<file path="src/rtl/uart_loader_pkg.sv">
// Shared definitions for the UART program loader: FSM state encoding,
// frame field sizes and a helper for spotting the last byte of a field.
package uart_loader_pkg;

   typedef enum logic [2:0] {
      S_LEN  = 3'd0,
      S_DATA = 3'd1,
      S_SUM  = 3'd2,
      S_DONE = 3'd3,
      S_ERR  = 3'd4
   } state_t;

   localparam int LEN_BYTES  = 4;
   localparam int WORD_BYTES = 4;

   function automatic logic is_last_byte(input logic [1:0] idx, input logic len_phase);
      return idx == (len_phase ? 2'(LEN_BYTES - 1) : 2'(WORD_BYTES - 1));
   endfunction

endpackage

</file>
<file path="src/rtl/uart_loader_asm.sv">
// Byte-to-word assembler: packs bytes LSB first into a 32-bit word and keeps
// the running 8-bit wrapping checksum of every byte it accepts.
module uart_loader_asm
   import uart_loader_pkg::*;
(
   input  logic        clk,
   input  logic        rst_n,
   input  logic        clear_i,
   input  logic        byte_valid_i,
   input  logic        len_phase_i,
   input  logic [7:0]  byte_i,
   output logic        word_ready_o,
   output logic [31:0] word_o,
   output logic [7:0]  csum_o
);

   logic [1:0]  idx_q;
   logic [23:0] asm_q;
   logic [7:0]  csum_q;

   always_ff @(posedge clk or negedge rst_n) begin
      if (!rst_n) begin
         idx_q  <= 2'd0;
         asm_q  <= 24'd0;
         csum_q <= 8'd0;
      end else if (clear_i) begin
         idx_q  <= 2'd0;
         asm_q  <= 24'd0;
         csum_q <= 8'd0;
      end else if (byte_valid_i) begin
         case (idx_q)
            2'd0:    asm_q[7:0]   <= byte_i;
            2'd1:    asm_q[15:8]  <= byte_i;
            2'd2:    asm_q[23:16] <= byte_i;
            default: ;
         endcase
         idx_q  <= idx_q + 2'd1;
         csum_q <= csum_q + byte_i;
      end
   end

   // The top byte is never stored: the word is complete while it is on the bus.
   assign word_ready_o = byte_valid_i && is_last_byte(idx_q, len_phase_i);
   assign word_o       = {byte_i, asm_q};
   assign csum_o       = csum_q;

endmodule

</file>
<file path="src/rtl/uart_loader.sv">
// Program image loader: parses length / words / checksum from the UART byte
// stream, writes the words to imem and releases the core on a clean load.
module uart_loader
   import uart_loader_pkg::*;
#(
   parameter int ADDR_W    = 14,
   parameter int BASE_ADDR = 0
) (
   input  logic              clk,
   input  logic              rst_n,
   input  logic [7:0]        rx_data_i,
   input  logic              rx_valid_i,
   output logic              rx_ack_o,
   input  logic              restart_i,
   output logic              imem_we_o,
   output logic [ADDR_W-1:0] imem_addr_o,
   output logic [31:0]       imem_wdata_o,
   output logic              load_busy_o,
   output logic              load_done_o,
   output logic              load_err_o,
   output logic              cpu_rst_n_o
);

   localparam int                CNT_W     = ADDR_W + 1;
   localparam logic [31:0]       MAX_WORDS = 32'd1 << ADDR_W;
   localparam logic [ADDR_W-1:0] BASE      = ADDR_W'(BASE_ADDR);

   state_t            state_q;
   logic [CNT_W-1:0]  len_q;
   logic [CNT_W-1:0]  word_cnt_q;
   logic              rx_ack_q;
   logic              imem_we_q;
   logic [ADDR_W-1:0] imem_addr_q;
   logic [31:0]       imem_wdata_q;
   logic              load_busy_q;
   logic              load_done_q;
   logic              load_err_q;
   logic              cpu_rst_n_q;

   logic        asm_valid;
   logic        word_ready;
   logic [31:0] word;
   logic [7:0]  csum;

   assign asm_valid = rx_valid_i && !restart_i && (state_q == S_LEN || state_q == S_DATA);

   uart_loader_asm u_asm (
      .clk          (clk),
      .rst_n        (rst_n),
      .clear_i      (restart_i),
      .byte_valid_i (asm_valid),
      .len_phase_i  (state_q == S_LEN),
      .byte_i       (rx_data_i),
      .word_ready_o (word_ready),
      .word_o       (word),
      .csum_o       (csum)
   );

   always_ff @(posedge clk or negedge rst_n) begin
      if (!rst_n) begin
         state_q      <= S_LEN;
         len_q        <= '0;
         word_cnt_q   <= '0;
         rx_ack_q     <= 1'b0;
         imem_we_q    <= 1'b0;
         imem_addr_q  <= BASE;
         imem_wdata_q <= 32'd0;
         load_busy_q  <= 1'b1;
         load_done_q  <= 1'b0;
         load_err_q   <= 1'b0;
         cpu_rst_n_q  <= 1'b0;
      end else begin
         rx_ack_q  <= rx_valid_i;
         imem_we_q <= 1'b0;
         if (restart_i) begin
            state_q     <= S_LEN;
            len_q       <= '0;
            word_cnt_q  <= '0;
            imem_addr_q <= BASE;
            load_busy_q <= 1'b1;
            load_done_q <= 1'b0;
            load_err_q  <= 1'b0;
            cpu_rst_n_q <= 1'b0;
         end else if (rx_valid_i) begin
            case (state_q)
               S_LEN: begin
                  if (word_ready) begin
                     if (word > MAX_WORDS) begin
                        state_q     <= S_ERR;
                        load_busy_q <= 1'b0;
                        load_err_q  <= 1'b1;
                     end else begin
                        len_q   <= word[CNT_W-1:0];
                        state_q <= (word == 32'd0) ? S_SUM : S_DATA;
                     end
                  end
               end
               S_DATA: begin
                  if (word_ready) begin
                     imem_we_q    <= 1'b1;
                     imem_wdata_q <= word;
                     imem_addr_q  <= BASE + word_cnt_q[ADDR_W-1:0];
                     word_cnt_q   <= word_cnt_q + CNT_W'(1);
                     if (word_cnt_q + CNT_W'(1) == len_q) begin
                        state_q <= S_SUM;
                     end
                  end
               end
               S_SUM: begin
                  load_busy_q <= 1'b0;
                  if (rx_data_i == csum) begin
                     state_q     <= S_DONE;
                     load_done_q <= 1'b1;
                     cpu_rst_n_q <= 1'b1;
                  end else begin
                     state_q    <= S_ERR;
                     load_err_q <= 1'b1;
                  end
               end
               default: ;
            endcase
         end
      end
   end

   assign rx_ack_o     = rx_ack_q;
   assign imem_we_o    = imem_we_q;
   assign imem_addr_o  = imem_addr_q;
   assign imem_wdata_o = imem_wdata_q;
   assign load_busy_o  = load_busy_q;
   assign load_done_o  = load_done_q;
   assign load_err_o   = load_err_q;
   assign cpu_rst_n_o  = cpu_rst_n_q;

endmodule

</file>
<file path="config.mk">
export PLATFORM = ihp-sg13g2
export DESIGN_NAME = uart_loader
export DESIGN_NICKNAME = d
export VERILOG_FILES = /design/src/rtl/uart_loader_pkg.sv /design/src/rtl/uart_loader_asm.sv /design/src/rtl/uart_loader.sv
export SDC_FILE = /design/constraint.sdc
export NUM_CORES = 1
export LEC_CHECK = 0
export ABC_AREA = 0
export BUFFER_PORTS_ARGS = -buffer_cell sg13g2_buf_2
export CORE_ASPECT_RATIO = 1.25
export CORE_UTILIZATION = 45
export DETAILED_ROUTE_END_ITERATION = 7
export HOLD_SLACK_MARGIN = 0.08
export PLACE_DENSITY = 0.74
export RECOVER_POWER = 50
export SLEW_MARGIN = 20
export SYNTH_ARGS = -nofsm -noshare
export SYNTH_HDL_FRONTEND = slang
export SYNTH_HIERARCHICAL = 1
export SYNTH_SLANG_ARGS = --single-unit
</file>
<file path="constraint.sdc">
create_clock -name clk -period 3.67 [get_ports clk]
set_input_delay 0 -clock clk [delete_from_list [all_inputs] [get_ports clk]]
set_output_delay 0 -clock clk [all_outputs]
set_load 0.02 [all_outputs]
</file>
<file path="ihp-sg13g2_excerpts/config.mk">
# Some lines of ihp-sg13g2/config.mk
# The design's config.mk overrides what is set with ?=.
export DONT_USE_CELLS += \
sg13g2_lgcp_1 \
sg13g2_sighold \
sg13g2_slgcp_1 \
sg13g2_dfrbp_2
export IO_PLACER_V ?= Metal2
export IO_PLACER_H ?= Metal3
export CORE_MARGIN ?= 17.5
export PLACE_DENSITY ?= 0.65
export MIN_ROUTING_LAYER    ?= Metal2
export MAX_ROUTING_LAYER    ?= Metal5
</file>
<file path="ihp-sg13g2_excerpts/tech.lef">
# Some lines of ihp-sg13g2/lef/sg13g2_tech.lef
LAYER Metal1
  TYPE ROUTING ;
  DIRECTION HORIZONTAL ;
  PITCH 0.42 ;
  WIDTH 0.16 ;
END Metal1
LAYER Metal2
  TYPE ROUTING ;
  DIRECTION VERTICAL ;
  PITCH 0.48 ;
  WIDTH 0.20 ;
END Metal2
LAYER Metal3
  TYPE ROUTING ;
  DIRECTION HORIZONTAL ;
  PITCH 0.42 ;
  WIDTH 0.20 ;
END Metal3
LAYER Metal4
  TYPE ROUTING ;
  DIRECTION VERTICAL ;
  PITCH 0.48 ;
  WIDTH 0.20 ;
END Metal4
LAYER Metal5
  TYPE ROUTING ;
  DIRECTION HORIZONTAL ;
  PITCH 0.42 ;
  WIDTH 0.20 ;
END Metal5
# Some lines of ihp-sg13g2/lef/sg13g2_stdcell.lef
SITE CoreSite
  CLASS CORE ;
  SIZE 0.48 BY 3.78 ;
END CoreSite
</file>
<file path="ihp-sg13g2_excerpts/setRC.tcl">
# Some lines of ihp-sg13g2/setRC.tcl
# kohm/um and pF/um, for estimates until the routed wires are extracted.
set_layer_rc -layer Metal2 -resistance 2.53519E-03 -capacitance 1.69121E-04
set_layer_rc -layer Metal3 -resistance 1.54329E-03 -capacitance 1.82832E-04
set_layer_rc -layer Metal4 -resistance 6.31424E-04 -capacitance 1.66454E-04
set_layer_rc -layer Metal5 -resistance 6.84051E-04 -capacitance 8.57431E-05
set_wire_rc -signal -resistance 2.07259E-03 -capacitance 1.73072E-04
set_wire_rc -clock -resistance 2.48603E-03 -capacitance 1.44812E-04
</file>
<file path="ihp-sg13g2_excerpts/cells.lib">
/* Parts of the Liberty data used for synthesis and timing (excerpt, values as in the source). It
   holds, for a selection of cell families, the type with the most total area after synthesis of run
   1. Some cells of the worst setup path after synthesis of run 1 are included. Delay tables are
   given for some arcs of that path, cut to the rows and columns near its slews and loads. Where
   several tables fit an arc's edges, the slowest sets its delay; tables that set no delay on this
   path are left out. Everything else is left out. */
/* ihp-sg13g2/lib/sg13g2_stdcell_typ_1p20V_25C.lib */
library (sg13g2_stdcell_typ_1p20V_25C) {
  delay_model : table_lookup;
  capacitive_load_unit (1,pf);
  leakage_power_unit : "1pW";
  time_unit : "1ns";
  voltage_unit : "1V";
  nom_temperature : 25;
  nom_voltage : 1.2;
  operating_conditions (sg13g2_stdcell_typ_1p20V_25C) {
    process : 1;
    temperature : 25;
    voltage : 1.2;
  }
  lu_table_template (TIMING_DELAY_7x7ds1) {
    variable_1 : input_net_transition;
    variable_2 : total_output_net_capacitance;
  }
  cell (sg13g2_a21oi_1) {
    area : 9.072;
    cell_leakage_power : 114.477;
    pin (Y) {
      direction : "output";
      function : "!((A1*A2)+B1)";
    }
    pin (A1) {
      direction : "input";
      capacitance : 0.00301392;
      rise_capacitance : 0.00298592;
      fall_capacitance : 0.00304192;
    }
    pin (A2) {
      direction : "input";
      capacitance : 0.00304949;
      rise_capacitance : 0.00309582;
      fall_capacitance : 0.00300316;
    }
    pin (B1) {
      direction : "input";
      capacitance : 0.00287829;
      rise_capacitance : 0.0029488;
      fall_capacitance : 0.00280779;
    }
  }
  cell (sg13g2_a22oi_1) {
    area : 10.8486;
    pin (Y) {
      direction : "output";
      function : "!((A1*A2)+(B1*B2))";
      timing () {
        related_pin : "B1";
        timing_sense : negative_unate;
        timing_type : combinational;
        when : "(A1 * !A2)";
        cell_fall (TIMING_DELAY_7x7ds1) {
          index_1 ("0.0186, 0.0966");
          index_2 ("0.001, 0.0234, 0.039");
          values ( \
            "0.0392895, 0.132523, 0.196442", \
            "0.0650739, 0.169775, 0.234439" \
          );
        }
      }
    }
    pin (A1) {
      direction : "input";
      capacitance : 0.00310361;
      rise_capacitance : 0.00308057;
      fall_capacitance : 0.00312665;
    }
    pin (A2) {
      direction : "input";
      capacitance : 0.00309569;
      rise_capacitance : 0.00314706;
      fall_capacitance : 0.00304433;
    }
    pin (B1) {
      direction : "input";
      capacitance : 0.00303787;
      rise_capacitance : 0.00317505;
      fall_capacitance : 0.0029007;
    }
    pin (B2) {
      direction : "input";
      capacitance : 0.00301539;
      rise_capacitance : 0.00307879;
      fall_capacitance : 0.002952;
    }
  }
  cell (sg13g2_buf_4) {
    area : 14.5152;
    pin (X) {
      direction : "output";
      function : "A";
      timing () {
        related_pin : "A";
        timing_sense : positive_unate;
        timing_type : combinational;
        cell_fall (TIMING_DELAY_7x7ds1) {
          index_1 ("0.0186, 0.0966, 0.174");
          index_2 ("0.001, 0.0936");
          values ( \
            "0.0624446, 0.126646", \
            "0.0998451, 0.165055", \
            "0.124525, 0.191821" \
          );
        }
      }
    }
    pin (A) {
      direction : "input";
      capacitance : 0.00370215;
      rise_capacitance : 0.0038592;
      fall_capacitance : 0.00354511;
    }
  }
  cell (sg13g2_dfrbpq_1) {
    area : 48.9888;
    cell_leakage_power : 510.516;
    pin (Q) {
      direction : "output";
      function : "IQ";
      timing () {
        related_pin : "CLK";
        timing_sense : non_unate;
        timing_type : rising_edge;
        cell_fall (TIMING_DELAY_7x7ds1) {
          index_1 ("0.0186, 0.0966, 0.174");
          index_2 ("0.001, 0.0234, 0.039");
          values ( \
            "0.154285, 0.209118, 0.243731", \
            "0.191894, 0.246853, 0.281603", \
            "0.217177, 0.272107, 0.306819" \
          );
        }
      }
    }
    pin (CLK) {
      direction : "input";
      capacitance : 0.00276968;
      rise_capacitance : 0.00296935;
      fall_capacitance : 0.00253673;
    }
    pin (D) {
      direction : "input";
      capacitance : 0.00141962;
      rise_capacitance : 0.00140953;
      fall_capacitance : 0.00142972;
    }
    pin (RESET_B) {
      direction : "input";
      capacitance : 0.00508666;
      rise_capacitance : 0.00509659;
      fall_capacitance : 0.00507838;
    }
    ff (IQ,IQN) {
      clear : "RESET_B'";
      clocked_on : "CLK";
      next_state : "D";
    }
  }
  cell (sg13g2_mux2_1) {
    area : 18.144;
    cell_leakage_power : 246.339;
    pin (X) {
      direction : "output";
      function : "(!S*A0)+(S*A1)";
    }
    pin (A0) {
      direction : "input";
      capacitance : 0.00278055;
      rise_capacitance : 0.00282301;
      fall_capacitance : 0.00273808;
    }
    pin (A1) {
      direction : "input";
      capacitance : 0.00288461;
      rise_capacitance : 0.0029269;
      fall_capacitance : 0.00284232;
    }
    pin (S) {
      direction : "input";
      capacitance : 0.00505031;
      rise_capacitance : 0.00509659;
      fall_capacitance : 0.00500403;
    }
  }
  cell (sg13g2_nand2_1) {
    area : 7.2576;
    cell_leakage_power : 81.2456;
    pin (Y) {
      direction : "output";
      function : "!(A*B)";
    }
    pin (A) {
      direction : "input";
      capacitance : 0.00288593;
      rise_capacitance : 0.00292764;
      fall_capacitance : 0.00284422;
    }
    pin (B) {
      direction : "input";
      capacitance : 0.00297812;
      rise_capacitance : 0.00309603;
      fall_capacitance : 0.0028602;
    }
  }
  cell (sg13g2_nor4_1) {
    area : 10.8864;
    pin (Y) {
      direction : "output";
      function : "!(A+B+C+D)";
      timing () {
        related_pin : "C";
        timing_sense : negative_unate;
        timing_type : combinational;
        cell_rise (TIMING_DELAY_7x7ds1) {
          index_1 ("0.0186, 0.0966");
          index_2 ("0.001, 0.0234, 0.039");
          values ( \
            "0.0976314, 0.364548, 0.54786", \
            "0.121566, 0.390387, 0.574334" \
          );
        }
      }
    }
    pin (A) {
      direction : "input";
      capacitance : 0.00298675;
      rise_capacitance : 0.0029524;
      fall_capacitance : 0.00302109;
    }
    pin (B) {
      direction : "input";
      capacitance : 0.003003;
      rise_capacitance : 0.00299387;
      fall_capacitance : 0.00301212;
    }
    pin (C) {
      direction : "input";
      capacitance : 0.00297233;
      rise_capacitance : 0.00298617;
      fall_capacitance : 0.00295848;
    }
    pin (D) {
      direction : "input";
      capacitance : 0.00283259;
      rise_capacitance : 0.00292446;
      fall_capacitance : 0.00274073;
    }
  }
}
</file>
# After elaboration in Yosys (flattened, before gate mapping)
# Cells that the tools add are included.
[totals] ramBits=0 latchBits=0 reg_bits=118 memories=0 word_cells=113 out_inout_bits=52 inputBits=12 rom_bits=0
[classes] addsub=3 n_mux=50 shifts=0 n_bitwise=1 reduce_logical=30 eq_ne=13 order_cmp=1 multipliers=0 div_mod_pow=0
[ops] cell="two-way mux 15 bit" n=9
[ops] cell="two-way mux 14 bit" n=4
[ops] cell="two-way mux 24 bit" n=2
[ops] cell="two-way mux 8 bit" n=5
[ops] cell="> comparator 32 x 15 -> 1 bit (second input constant)" n=1
[ops] cell="zero test 32 bit" n=1
[ops] cell="two-way mux 3 bit" n=7
[ops] cell="nonzero test 2 bit" n=10
[ops] cell="two-way mux 1 bit" n=17
[ops] cell="adder 15 x 1 -> 15 bit (second input constant)" n=1
[ops] cell="== test 15 bit" n=1
[ops] cell="AND reduction 4 bit" n=3
[ops] cell="AND reduction 5 bit" n=2
[ops] cell="inequality test 3 bit (second input constant)" n=3
[ops] cell="one-hot mux 3 bit (3 select lines)" n=1
[ops] cell="adder 8 bit" n=1
[ops] cell="== test 8 bit" n=1
[ops] cell="two-way mux 2 bit" n=3
[ops] cell="inequality test 3 x 2 -> 1 bit (second input constant)" n=2
[ops] cell="AND reduction 2 bit" n=3
[ops] cell="AND reduction 3 bit" n=2
[ops] cell="== test 2 bit (second input constant)" n=2
[ops] cell="one-hot mux 1 bit (2 select lines)" n=2
[ops] cell="nonzero test 4 bit" n=1
[ops] cell="other kinds (12)" n=14

# Logic depth before layout (Yosys ltp)
# Gate-level depths: netlist of run 1.
[depth] ltp_word=8 depth_mapped=10 depth_no_buf=9

# By module
# The synthesis of run 1 kept the hierarchy.
[modules_own_cells] module="uart_loader" instances=1 cells_each=395 area_each_um2=7678.5 seq_area_each_um2=4115.1
[modules_own_cells] module="uart_loader_asm" instances=1 cells_each=212 area_each_um2=3300.4 seq_area_each_um2=1665.6

# Least setup slack after synthesis of run 1
# No wires, ideal clock.
[synth_timing] path_type="register to register" from="register state_q[1]" to="register state_q[1]" synth_period_minus_slack_ns=1.764 path_stages_with_launch=11 setup_time_ns=0.124 setup_slack_ns=1.906 path_buffers=2 t_arrival_ns=1.640 t_required_ns=3.546 cell_sequence="dfrbpq_1 > buf_4 > nor4_1 > buf_4 > and3_1 > mux2_1 > nand3_1 > nor3_1 > and4_2 > a22oi_1 > a21oi_2"
[synth_between] elab_chain_cells=6 word_cells_on_any_way=14 classes_between="5 x eq/ne; 3 x mux; 6 x reduce/logical"
[synth_rtl] element="from (decl)" line="uart_loader.sv:28" source="state_t state_q;"
[synth_rtl] element="from (signal assigned)" line="uart_loader.sv:94" source="state_q <= (word == 32'd0) ? S_SUM : S_DATA;"
[synth_rtl] element="== test 3 x 1 -> 1 bit / zero test 3 bit (equally long branches)" line="uart_loader.sv:45" source="assign asm_valid = rx_valid_i && !restart_i && (state_q == S_LEN || state_q == S_DATA);"
[synth_rtl] element="logical OR 1 bit *" line="uart_loader.sv:45"
[synth_rtl] element="logical AND 1 bit *" line="uart_loader.sv:45"
[synth_rtl] element="named net asm_valid" line="uart_loader.sv:40" source="logic asm_valid;"
[synth_rtl] element="logical AND 1 bit *" line="uart_loader_asm.sv:43" source="assign word_ready_o = byte_valid_i && is_last_byte(idx_q, len_phase_i);"
[synth_rtl] element="named net word_ready" line="uart_loader.sv:41" source="logic word_ready;"
[synth_rtl] element="inequality test 3 bit (no source line) / inequality test 3 x 2 -> 1 bit (equally long branches)"
[synth_rtl] element="AND reduction 5 bit (no source line) *"
# The timed path passes the listed nets; every way through them passes the cells marked *. The select of a mux whose other input is x is not followed.
# A chain may end at the register's enable or synchronous reset.

# Worst setup path after layout of run 1
[layout_timing] from="register state_q[1]" to="register imem_wdata_q[18] (netlist: imem_wdata_o[18])"
[layout_between] elab_chain_cells=5 word_cells_on_any_way=6 classes_between="1 x eq/ne; 5 x reduce/logical"
[layout_rtl] element="== test 3 x 1 -> 1 bit / zero test 3 bit (equally long branches)" line="uart_loader.sv:45"
[layout_rtl] element="logical OR 1 bit *" line="uart_loader.sv:45"
[layout_rtl] element="logical AND 1 bit *" line="uart_loader.sv:45"
[layout_rtl] element="named net asm_valid" line="uart_loader.sv:40"
[layout_rtl] element="logical AND 1 bit *" line="uart_loader_asm.sv:43"
[layout_rtl] element="named net word_ready" line="uart_loader.sv:41"
[layout_rtl] element="AND reduction 4 bit (no source line) *"
[layout_rtl] element="to (signal assigned)" line="uart_loader.sv:101" source="imem_wdata_q <= word;"
[layout_rtl] element="to (decl)" line="uart_loader.sv:34" source="logic [31:0] imem_wdata_q;"
# The timed path passes the listed nets; every way through them passes the cells marked *.

# Cells and area after synthesis of run 1, for the excerpt's cell types
[synth_cells_by_type] cell_type="dfrbpq_1" n=118 area_um2=5780.7
[synth_cells_by_type] cell_type="mux2_1" n=60 area_um2=1088.6
[synth_cells_by_type] cell_type="nand2_1" n=95 area_um2=689.5
[synth_cells_by_type] cell_type="a21oi_1" n=55 area_um2=499.0
[synth_cells_by_type] cell_type="nor4_1" n=11 area_um2=119.8
[synth_cells_by_type] cell_type="buf_4" n=3 area_um2=43.5
[synth_cells_by_type] cell_type="a22oi_1" n=2 area_um2=21.7
[synth_cells_by_type] cell_type="types not in the excerpt (28)" n=263 area_um2=2736.1
[synth_cells_by_type] cell_type="all cells" n=607 area_um2=10978.9

# Worst setup path after synthesis of run 1, arc by arc
# No wires, ideal clock.
[synth_launch] path_type="register to register" launch_clk_at_ns=0.0000
[synth_arcs] cell_type="dfrbpq_1" pins="CLK to Q" edges="rise to fall" input_transition_ns=0.0000 load_cap_pF=0.0036 cell_delay_ns=0.1515 out_arrival_ns=0.1515
[synth_arcs] cell_type="buf_4" pins="A to X" edges="fall to fall" input_transition_ns=0.0218 load_cap_pF=0.0284 cell_delay_ns=0.0830 out_arrival_ns=0.2345
[synth_arcs] cell_type="nor4_1" pins="C to Y" edges="fall to rise" input_transition_ns=0.0364 load_cap_pF=0.0192 cell_delay_ns=0.3197 out_arrival_ns=0.5542
[synth_arcs] cell_type="buf_4" pins="A to X" edges="rise to rise" input_transition_ns=0.3739 load_cap_pF=0.0302 cell_delay_ns=0.2223 out_arrival_ns=0.7765
[synth_arcs] cell_type="and3_1" pins="B to X" edges="rise to rise" input_transition_ns=0.0612 load_cap_pF=0.0141 cell_delay_ns=0.1602 out_arrival_ns=0.9367
[synth_arcs] cell_type="mux2_1" pins="A0 to X" edges="rise to rise" input_transition_ns=0.0746 load_cap_pF=0.0031 cell_delay_ns=0.1094 out_arrival_ns=1.0461
[synth_arcs] cell_type="nand3_1" pins="C to Y" edges="rise to fall" input_transition_ns=0.0338 load_cap_pF=0.0119 cell_delay_ns=0.1285 out_arrival_ns=1.1746
[synth_arcs] cell_type="nor3_1" pins="A to Y" edges="fall to rise" input_transition_ns=0.1226 load_cap_pF=0.0025 cell_delay_ns=0.1214 out_arrival_ns=1.2960
[synth_arcs] cell_type="and4_2" pins="B to X" edges="rise to rise" input_transition_ns=0.0779 load_cap_pF=0.0090 cell_delay_ns=0.1968 out_arrival_ns=1.4929
[synth_arcs] cell_type="a22oi_1" pins="B1 to Y" edges="rise to fall" input_transition_ns=0.0539 load_cap_pF=0.0060 cell_delay_ns=0.0729 out_arrival_ns=1.5658
[synth_arcs] cell_type="a21oi_2" pins="A2 to Y" edges="fall to rise" input_transition_ns=0.0804 load_cap_pF=0.0014 cell_delay_ns=0.0741 out_arrival_ns=1.6398
[synth_capture] t_arrival_ns=1.6398 t_required_ns=3.5456 setup_slack_ns=1.9058

==> results.json, run 1 <==
{
  "ctsResizeCount": 0,
  "avgSynthCellArea_um2": 18.1,
  "hpwl_mm": 15.4,
  "crit_path_top_delay_cell": "nor4_1",
  "die-width_um": 175,
  "routed_wl_mm": 21.0,
  "cp-end-kind": "flop",
  "place.gp.congestion": 0.488,
  "power_w": 0.00369,
  "reg2reg_depth": 7,
  "wl_metal3_mm": 8.01,
  "start_kind": "flop",
  "hold_path.startpoint": "rx_valid_i",
  "r2r-end": "imem_wdata_o[18]",
  "diodes": 0,
  "fmax_mhz": 393,
  "min_path_cells": 2,
  "initial_core_util_pct": 46.3,
  "syn_nets": 618,
  "slowest_delay_ns": 0.50,
  "metal4_length_um": 969,
  "syn_inst": 606,
  "crit_path_cell_trace": "nor4_1 -> and3_1 -> nand3_1 -> nor2_1 -> buf_1 -> buf_1 -> mux2_1",
  "hold_buffers": 11,
  "path_buf_inv": 2,
  "num_rows": 45,
  "final_cell_mix": "dfrbpq_1, buf_1, nand2_1, mux2_1, a21oi_1",
  "critPathTopFamily": "simple AND/OR/NAND/NOR gates",
  "drive_gt1_share_pct": 9.15,
  "antenna_found_initial": 0,
  "required_ns": 3.92,
  "clockRootBuffer": "buf_8",
  "grt_max_degree": 17,
  "finalClockSkew_ns": 0.0241,
  "ios": 64,
  "grt.total_usage_pct": 7.83,
  "nWellTaps": 0,
  "wl_per_cell_um": 28.3,
  "drv_slew": 0,
  "hold_violations": 0,
  "tns_ns": 0,
  "cts_buffer_depth": 3,
  "finalCritPeriodShare_pct": 69.3,
  "peakVddDrop_mv": 5.04,
  "cts_buffers": 49,
  "leakage_nw": 751,
  "seqCellArea_um2": 5780,
  "worstPathArrival_ns": 2.79,
  "die_h_um": 210,
  "slew_headroom_pct": 77.0,
  "violations": "fanout limit",
  "setup_violations": 0,
  "core_area_um2": 23700,
  "tightest_slew_ns": 0.575,
  "grt_pass1_wl_mm": 33.5,
  "synth_warnings": 4,
  "syn2layout_area_growth_pct": 18.8,
  "critPathMaxFanout": 8,
  "rsz0062_at_grt": "false",
  "multi_input_area_um2": 4580,
  "criticalPathCategory": "flop to flop",
  "insertion_delay_ns": 0.37,
  "power.density_nw_per_um2": 283,
  "status": "complete, but fails checks",
  "grt_pass1_vias": 4844,
  "whs_endpoint": "rx_ack_o",
  "ant_nets": 0,
  "hp-class": "input pin to flop",
  "maxCapViolCount": 0,
  "h-tree-depth": 5,
  "clk_pin_slew_ns": 0.02,
  "drt-metal2-wl_mm": 12.0,
  "die-area_um2": 36600,
  "via_per_inst": 6.45,
  "nFillCells": 1267,
  "period_needed_ns": 2.54,
  "syn_area_um2": 11000,
  "mostFrequentLayoutCell": "dfrbpq_1",
  "reg2reg_slack_ns": 1.13,
  "drv_fanout": 1,
  "dr.first_iter.drc_count": 301,
  "port_buffers": 63,
  "cts.sink_count": 118,
  "num_vias": 4793,
  "postCtsSetupBuffers": 0,
  "rr_startpoint": "state_q[1]",
  "drc": 0,
  "critPathMostFrequentCell": "buf_1",
  "setup_ws_ns": 1.13,
  "place_ws_ns": 1.13,
  "final_nets": 747,
  "grt.overflow.total": 0,
  "dr.pass1.iters": 4,
  "cts_tree": "done"
}
-- area by class of cell --
class	instances	area share (%)
flip-flops and latches	118	44.4
multi-input cells	425	35.1
clock buffers	49	11.5
repair buffers	127	7.96
inverters	14	0.585
clock inverters	10	0.418
-- routing by layer --
| layer | vias up | GRT usage (%) | share of wire, % |
|---|---|---|---|
| Metal1 | 2399 | - | - |
| Metal2 | 2212 | 22.1 | 57 |
| Metal3 | 178 | 10.5 | 38 |
| Metal4 | 4 | 0 | 4.6 |
| Metal5 | - | 0 | 0.076 |
-- power breakdown --
group / switching (W) / internal (W)
sequential: 0.0000121 / 0.00176
combinational: 0.0000658 / 0.0000410
clock: 0.000509 / 0.00130
-- worst max-delay path by stage --
stage / from / endpoint / cells past startpoint
after floorplan: state_q[1] / state_q[1] / 10
after global placement: state_q[1] / imem_wdata_o[29] / 7
after detailed placement: state_q[1] / imem_wdata_o[28] / 7
after CTS: state_q[1] / imem_wdata_o[18] / 7
after global routing: state_q[1] / imem_wdata_o[2] / 7
final: state_q[1] / imem_wdata_o[18] / 7
-- sequential cells by signal (all words and copies together), names as in the netlist --
| register | cells |
|---|---|
| imem_addr_o | 14 |
| load_busy_o | 1 |
| rx_ack_o | 1 |
| len_q | 15 |
| state_q | 3 |
| imem_we_o | 1 |
| u_asm/asm_q | 24 |
| u_asm/idx_q | 2 |
| cpu_rst_n_o | 1 |
| word_cnt_q | 15 |
| u_asm/csum_o | 8 |
| load_err_o | 1 |
| imem_wdata_o | 32 |
-- stage by stage --
| stage | hold WS, ns | utilization (%) | cells | area (um^2) |
|---|---|---|---|---|
| final | 0.182 | 55.0 | 743 | 13000 |
| after global routing | 0.138 | 55.0 | 743 | 13000 |
| after CTS | 0.141 | 55.5 | 743 | 13100 |
| after global placement | 0.139 | 48.1 | 673 | 11400 |
| after detailed placement | 0.145 | 48.1 | 673 | 11400 |
| after floorplan | 0.0322 | - | 606 | 11000 |
Note: power is estimated with default switching activity, not from simulation.
==> run 2, diff against run 1 <==
- ABC_AREA: 0 -> 1
- PLACE_DENSITY: 0.74 -> 0.77
- clock period: 3.67 -> 2.3 ns (I/O delays scaled with it)
==> results.json, run 2 <==
{
  "wl_per_cell_um": 24.7,
  "syn_nets": 629,
  "routed_wl_mm": 19.0,
  "ant_nets": 0,
  "syn_inst": 617,
  "synth_top_area_share_pct": 56.3,
  "finalClockSkew_ns": 0.0126,
  "leakage_nw": 701,
  "num_vias": 4576,
  "grt_max_degree": 17,
  "status": "complete, but fails checks",
  "hold_violations": 0,
  "whs_endpoint": "rx_ack_o",
  "grt_pass1_vias": 4602,
  "pwr-share-seq_pct": 48.0,
  "cts_tree": "done",
  "synth_seq_cells": 118,
  "yosysMostFrequentCell": "nand2_1",
  "reg2reg_depth": 12,
  "hpwl_mm": 14.0,
  "slew_headroom_pct": 75.7,
  "min_path_cells": 2,
  "synth_area_leaders": "dfrbpq_1, nand2_1, mux2_1",
  "synthFlopType": "dfrbpq_1",
  "power.share.clock_pct": 47.7,
  "power.density_nw_per_um2": 481,
  "maxCapViolCount": 0,
  "insertion_delay_ns": 0.37,
  "power_frac_comb_pct": 4.3,
  "die_h_um": 204,
  "avgSynthCellArea_um2": 16.6,
  "final_nets": 771,
  "metal4_length_um": 497,
  "cts.sink_count": 118,
  "worstPathArrival_ns": 2.19,
  "synth_top_area_cell": "dfrbpq_1",
  "grt_pass1_wl_mm": 30.7,
  "drc": 0,
  "port_buffers": 63,
  "tightest_slew_ns": 0.609,
  "required_ns": 2.52,
  "clockRootBuffer": "buf_8",
  "fin_cells": 767,
  "ios": 64,
  "peakVddDrop_mv": 7.93,
  "dr.first_iter.drc_count": 217,
  "cts_buffer_depth": 3,
  "synthTopCellsByCount": "nand2_1, dfrbpq_1, inv_1",
  "hold_path.startpoint": "rx_valid_i",
  "criticalPathCategory": "input pin to flop",
  "syn2layout_area_growth_pct": 22.4,
  "rr_startpoint": "state_q[1]",
  "dr.pass1.iters": 5,
  "cts_buffers": 49,
  "placedCellCount": 696,
  "final_cell_mix": "nand2_1, dfrbpq_1, buf_1, inv_1, o21ai_1",
  "ctsResizeCount": 0,
  "core_area_um2": 22400,
  "p_sw_w": 0.00100,
  "hp-class": "input pin to flop",
  "num_rows": 44,
  "die-area_um2": 34700,
  "drv_slew": 0,
  "drt-metal2-wl_mm": 10.7,
  "tns_ns": 0,
  "die-width_um": 170,
  "drv_fanout": 1,
  "synth_warnings": 4,
  "finalCritPeriodShare_pct": 85.5,
  "largest_reg_flops": 32,
  "diodes": 0,
  "grt.overflow.total": 0,
  "reg2reg_slack_ns": 0.40,
  "r2r-end": "imem_wdata_o[25]",
  "critPathMaxFanout": 8,
  "initial_core_util_pct": 45.9,
  "fmax_mhz": 509,
  "violations": "fanout limit",
  "wl_metal3_mm": 7.81,
  "cp-end-kind": "flop",
  "start_kind": "input pin",
  "mostFrequentLayoutCell": "nand2_1",
  "grt.total_usage_pct": 7.61,
  "ys_types": 24,
  "clk_pin_slew_ns": 0.02,
  "intPower_w": 0.00504,
  "switching_share_pct": 16.6,
  "syn_area_um2": 10300,
  "antenna_found_initial": 0,
  "rsz0062_at_grt": "false",
  "via_per_inst": 5.97,
  "place.gp.congestion": 0.494,
  "h-tree-depth": 5,
  "drive_gt1_share_pct": 10.3,
  "ys_seq_area_share_pct": 56.3,
  "period_needed_ns": 1.97,
  "setup_violations": 0,
  "nWellTaps": 0
}
[run 2: logic make-up (layout without fill, tap and decap cells)]
logic type	after synthesis	count (layout)	synth area share, %
simple gates	265	265	21.2
flops	118	118	56.3
buf+inv	90	240	5.68
compound gates	89	89	7.90
mux	31	31	5.48
xor+xnor	24	24	3.39
[run 2: power groups by stage]
| stage | logic, W | registers (W) | clock network [W] |
|---|---|---|---|
| 2_1_floorplan | 0.000155 | 0.00291 | 0 |
| 3_3_place_gp | 0.000238 | 0.00292 | 0 |
| 3_5_place_dp | 0.000246 | 0.00292 | 0 |
| 4_1_cts | 0.000261 | 0.00290 | 0.00290 |
| 5_1_grt | 0.000288 | 0.00291 | 0.00301 |
| 6_report | 0.000260 | 0.00290 | 0.00288 |
[run 2: how the worst max path moves through the flow]
stage                   from               end  slack, ns
2_1_floorplan     state_q[1]  imem_wdata_o[18]       0.59
3_5_place_dp   word_cnt_q[1]        state_q[0]       0.40
5_1_grt            restart_i  imem_wdata_o[25]       0.14
6_report           restart_i  imem_wdata_o[25]       0.33
4_1_cts        word_cnt_q[1]        state_q[0]       0.39
3_3_place_gp   word_cnt_q[1]        state_q[1]       0.53
[run 2: cell type report]
class                           instances  area, um^2
Fill cell                            1174        9790
Sequential cell                       118        5780
Multi-Input combinational cell        409        3900
Clock buffer                           49        1500
Timing Repair Buffer                  117         976
Inverter                               64         348
Clock inverter                         10        54.4
[run 2: worst max-delay path, stage by stage]
cell and delay (ns):
dlygate4sd3_1 0.37, buf_1 0.11, inv_1 0.12, nand2_1 0.09, nor3_1 0.13, nand2_1 0.13, nor2_1 0.16, nand2_1 0.11
nor2_1 0.12, inv_1 0.05, nor2_1 0.17, buf_2 0.20, buf_1 0.11, buf_1 0.15, nor2_1 0.07, a21oi_1 0.10
[run 2: metrics by stage]
stage / cell area [um^2] / total power [W] / setup WS [ns] / utilization [%] / hold slack [ns]
3_5_place_dp: 10900 / 0.00317 / 0.400 / 48.8 / 0.127
3_3_place_gp: 10900 / 0.00316 / 0.529 / 48.8 / 0.123
5_1_grt: 12600 / 0.00621 / 0.140 / 56.2 / 0.129
2_1_floorplan: 10300 / 0.00307 / 0.588 / - / 0.0322
4_1_cts: 12700 / 0.00606 / 0.391 / 56.6 / 0.129
6_report: 12600 / 0.00604 / 0.334 / 56.2 / 0.152
[run 2: repair_timing]
action | CTS | global route
setup buffers | 0 | 0
hold buffers | 12 | 0
endpoints found under the hold margin | 59 | 0
[run 2: layer usage]
layer	track usage, %	vias to the layer above	share of wire, %
Metal3	11.2	102	41
Metal4	0	0	2.6
Metal5	0	-	0
Metal1	-	2392	-
Metal2	20.2	2082	56
==> run 3, diff against run 2 <==
- CORE_MARGIN: unset -> 20
==> results.json, run 3 (same netlist as run 2, synthesis figures left out) <==
{
  "grt_pass1_vias": 4633,
  "finalCritPeriodShare_pct": 91.9,
  "h-tree-depth": 5,
  "ios": 64,
  "largest_reg_flops": 32,
  "leakage_nw": 668,
  "drc": 0,
  "cp-end-kind": "flop",
  "start_kind": "input pin",
  "slowest_delay_ns": 0.38,
  "syn2layout_area_growth_pct": 22.9,
  "insertion_delay_ns": 0.37,
  "maxCapViolCount": 0,
  "cts_buffers": 49,
  "power.density_nw_per_um2": 479,
  "core_area_um2": 21900,
  "period_needed_ns": 2.11,
  "violations": "fanout limit",
  "drv_fanout": 1,
  "port_buffers": 63,
  "rsz0062_at_grt": "false",
  "drive_gt1_share_pct": 10.8,
  "grt_max_degree": 17,
  "hp-class": "input pin to flop",
  "antenna_found_initial": 0,
  "clk_pin_slew_ns": 0.02,
  "cts_buffer_depth": 3,
  "path_buf_inv": 8,
  "critPathTopFamily": "buffers and inverters",
  "ant_nets": 0,
  "final_nets": 773,
  "final_util_pct": 57.5,
  "slew_headroom_pct": 78.5,
  "worstPathArrival_ns": 2.37,
  "die-area_um2": 36600,
  "initial_core_util_pct": 46.8,
  "dr.first_iter.drc_count": 256,
  "die-width_um": 175,
  "cts_tree": "done",
  "multi_input_area_um2": 3910,
  "num_vias": 4688,
  "finalClockSkew_ns": 0.0226,
  "setup_violations": 0,
  "peakVddDrop_mv": 3.76,
  "cts.sink_count": 118,
  "place.gp.congestion": 0.504,
  "diodes": 0,
  "crit_path_top_delay_cell": "dlygate4sd3_1",
  "drv_slew": 0,
  "num_rows": 43,
  "mostFrequentLayoutCell": "nand2_1",
  "die_h_um": 209,
  "final_cell_mix": "nand2_1, dfrbpq_1, buf_1, inv_1, o21ai_1",
  "routed_wl_mm": 19.7,
  "tightest_slew_ns": 0.539,
  "tns_ns": 0,
  "grt_pass1_wl_mm": 31.0,
  "hpwl_mm": 14.3,
  "grt.overflow.total": 0,
  "dr.pass1.iters": 4,
  "clockRootBuffer": "buf_8",
  "nWellTaps": 0,
  "hold_violations": 0,
  "wl_per_cell_um": 25.7,
  "criticalPathCategory": "input pin to flop",
  "fmax_mhz": 473,
  "crit_path_cell_trace": "dlygate4sd3_1 -> buf_2 -> inv_1 -> nand2_1 -> nor3_1 -> nand2_2 -> nor2_2 -> nand2_1 -> nor2_1 -> inv_1 -> nor2_2 -> buf_8 -> buf_1 -> buf_1 -> nor2_1 -> a21oi_1 -> dlygate4sd3_1",
  "required_ns": 2.55,
  "grt.total_usage_pct": 7.32,
  "nFillCells": 1156,
  "critPathMaxFanout": 8,
  "status": "complete, but fails checks",
  "seqCellArea_um2": 5780,
  "via_per_inst": 6.10
}
run 3: report_power, final:
group | internal [W] | switching [W]
clock network | 0.00207 | 0.000809
registers | 0.00286 | 0.0000347
logic | 0.000102 | 0.000162
run 3: cell type report:
| cell class | instances | area share, % |
|---|---|---|
| sequential | 118 | 45.8 |
| timing repair buffer | 119 | 8.06 |
| clock inverter | 10 | 0.432 |
| multi-input combinational | 409 | 31.0 |
| clock buffer | 49 | 11.9 |
| inverter | 64 | 2.76 |
run 3: layer usage:
metal	vias to the layer above	wire length, um	global-route usage (%)
Metal5	-	20	0
Metal4	4	826	0.0970
Metal3	151	7900	10.5
Metal2	2143	11000	19.7
Metal1	2390	-	-
run 3: repair_timing:
item | 4_1_cts | 5_1_grt
endpoints found under the hold margin | 77 | 0
setup endpoints to repair | 0 | 1
gates resized for setup | 0 | 3
setup buffers | 0 | 0
hold buffers | 13 | 0
run 3: final timing paths:
check,from,to,slack [ns],cells after the start
worst min-delay path,rx_valid_i,rx_ack_o,0.16,2
worst max-delay path,restart_i,imem_wdata_o[27],0.19,17
max in group asynchronous,rst_n,imem_wdata_o[15],1.15,6
worst min register to register,imem_addr_o[6],imem_addr_o[6],0.29,2
min in group asynchronous,rst_n,state_q[2],0.26,2
worst max register to register,state_q[1],imem_wdata_o[27],0.28,13
run 3: stage by stage:
step / hold WS [ns] / area [um^2] / std cells / total power (W) / setup slack (ns)
final: 0.165 / 12600 / 769 / 0.00604 / 0.187
after CTS: 0.144 / 12700 / 769 / 0.00606 / 0.0769
after detailed placement: 0.124 / 10900 / 697 / 0.00317 / 0.382
after global routing: 0.178 / 12600 / 769 / 0.00621 / 0.0102
after global placement: 0.121 / 10900 / 697 / 0.00316 / 0.430
after floorplan: 0.0322 / 10300 / 617 / 0.00307 / 0.588
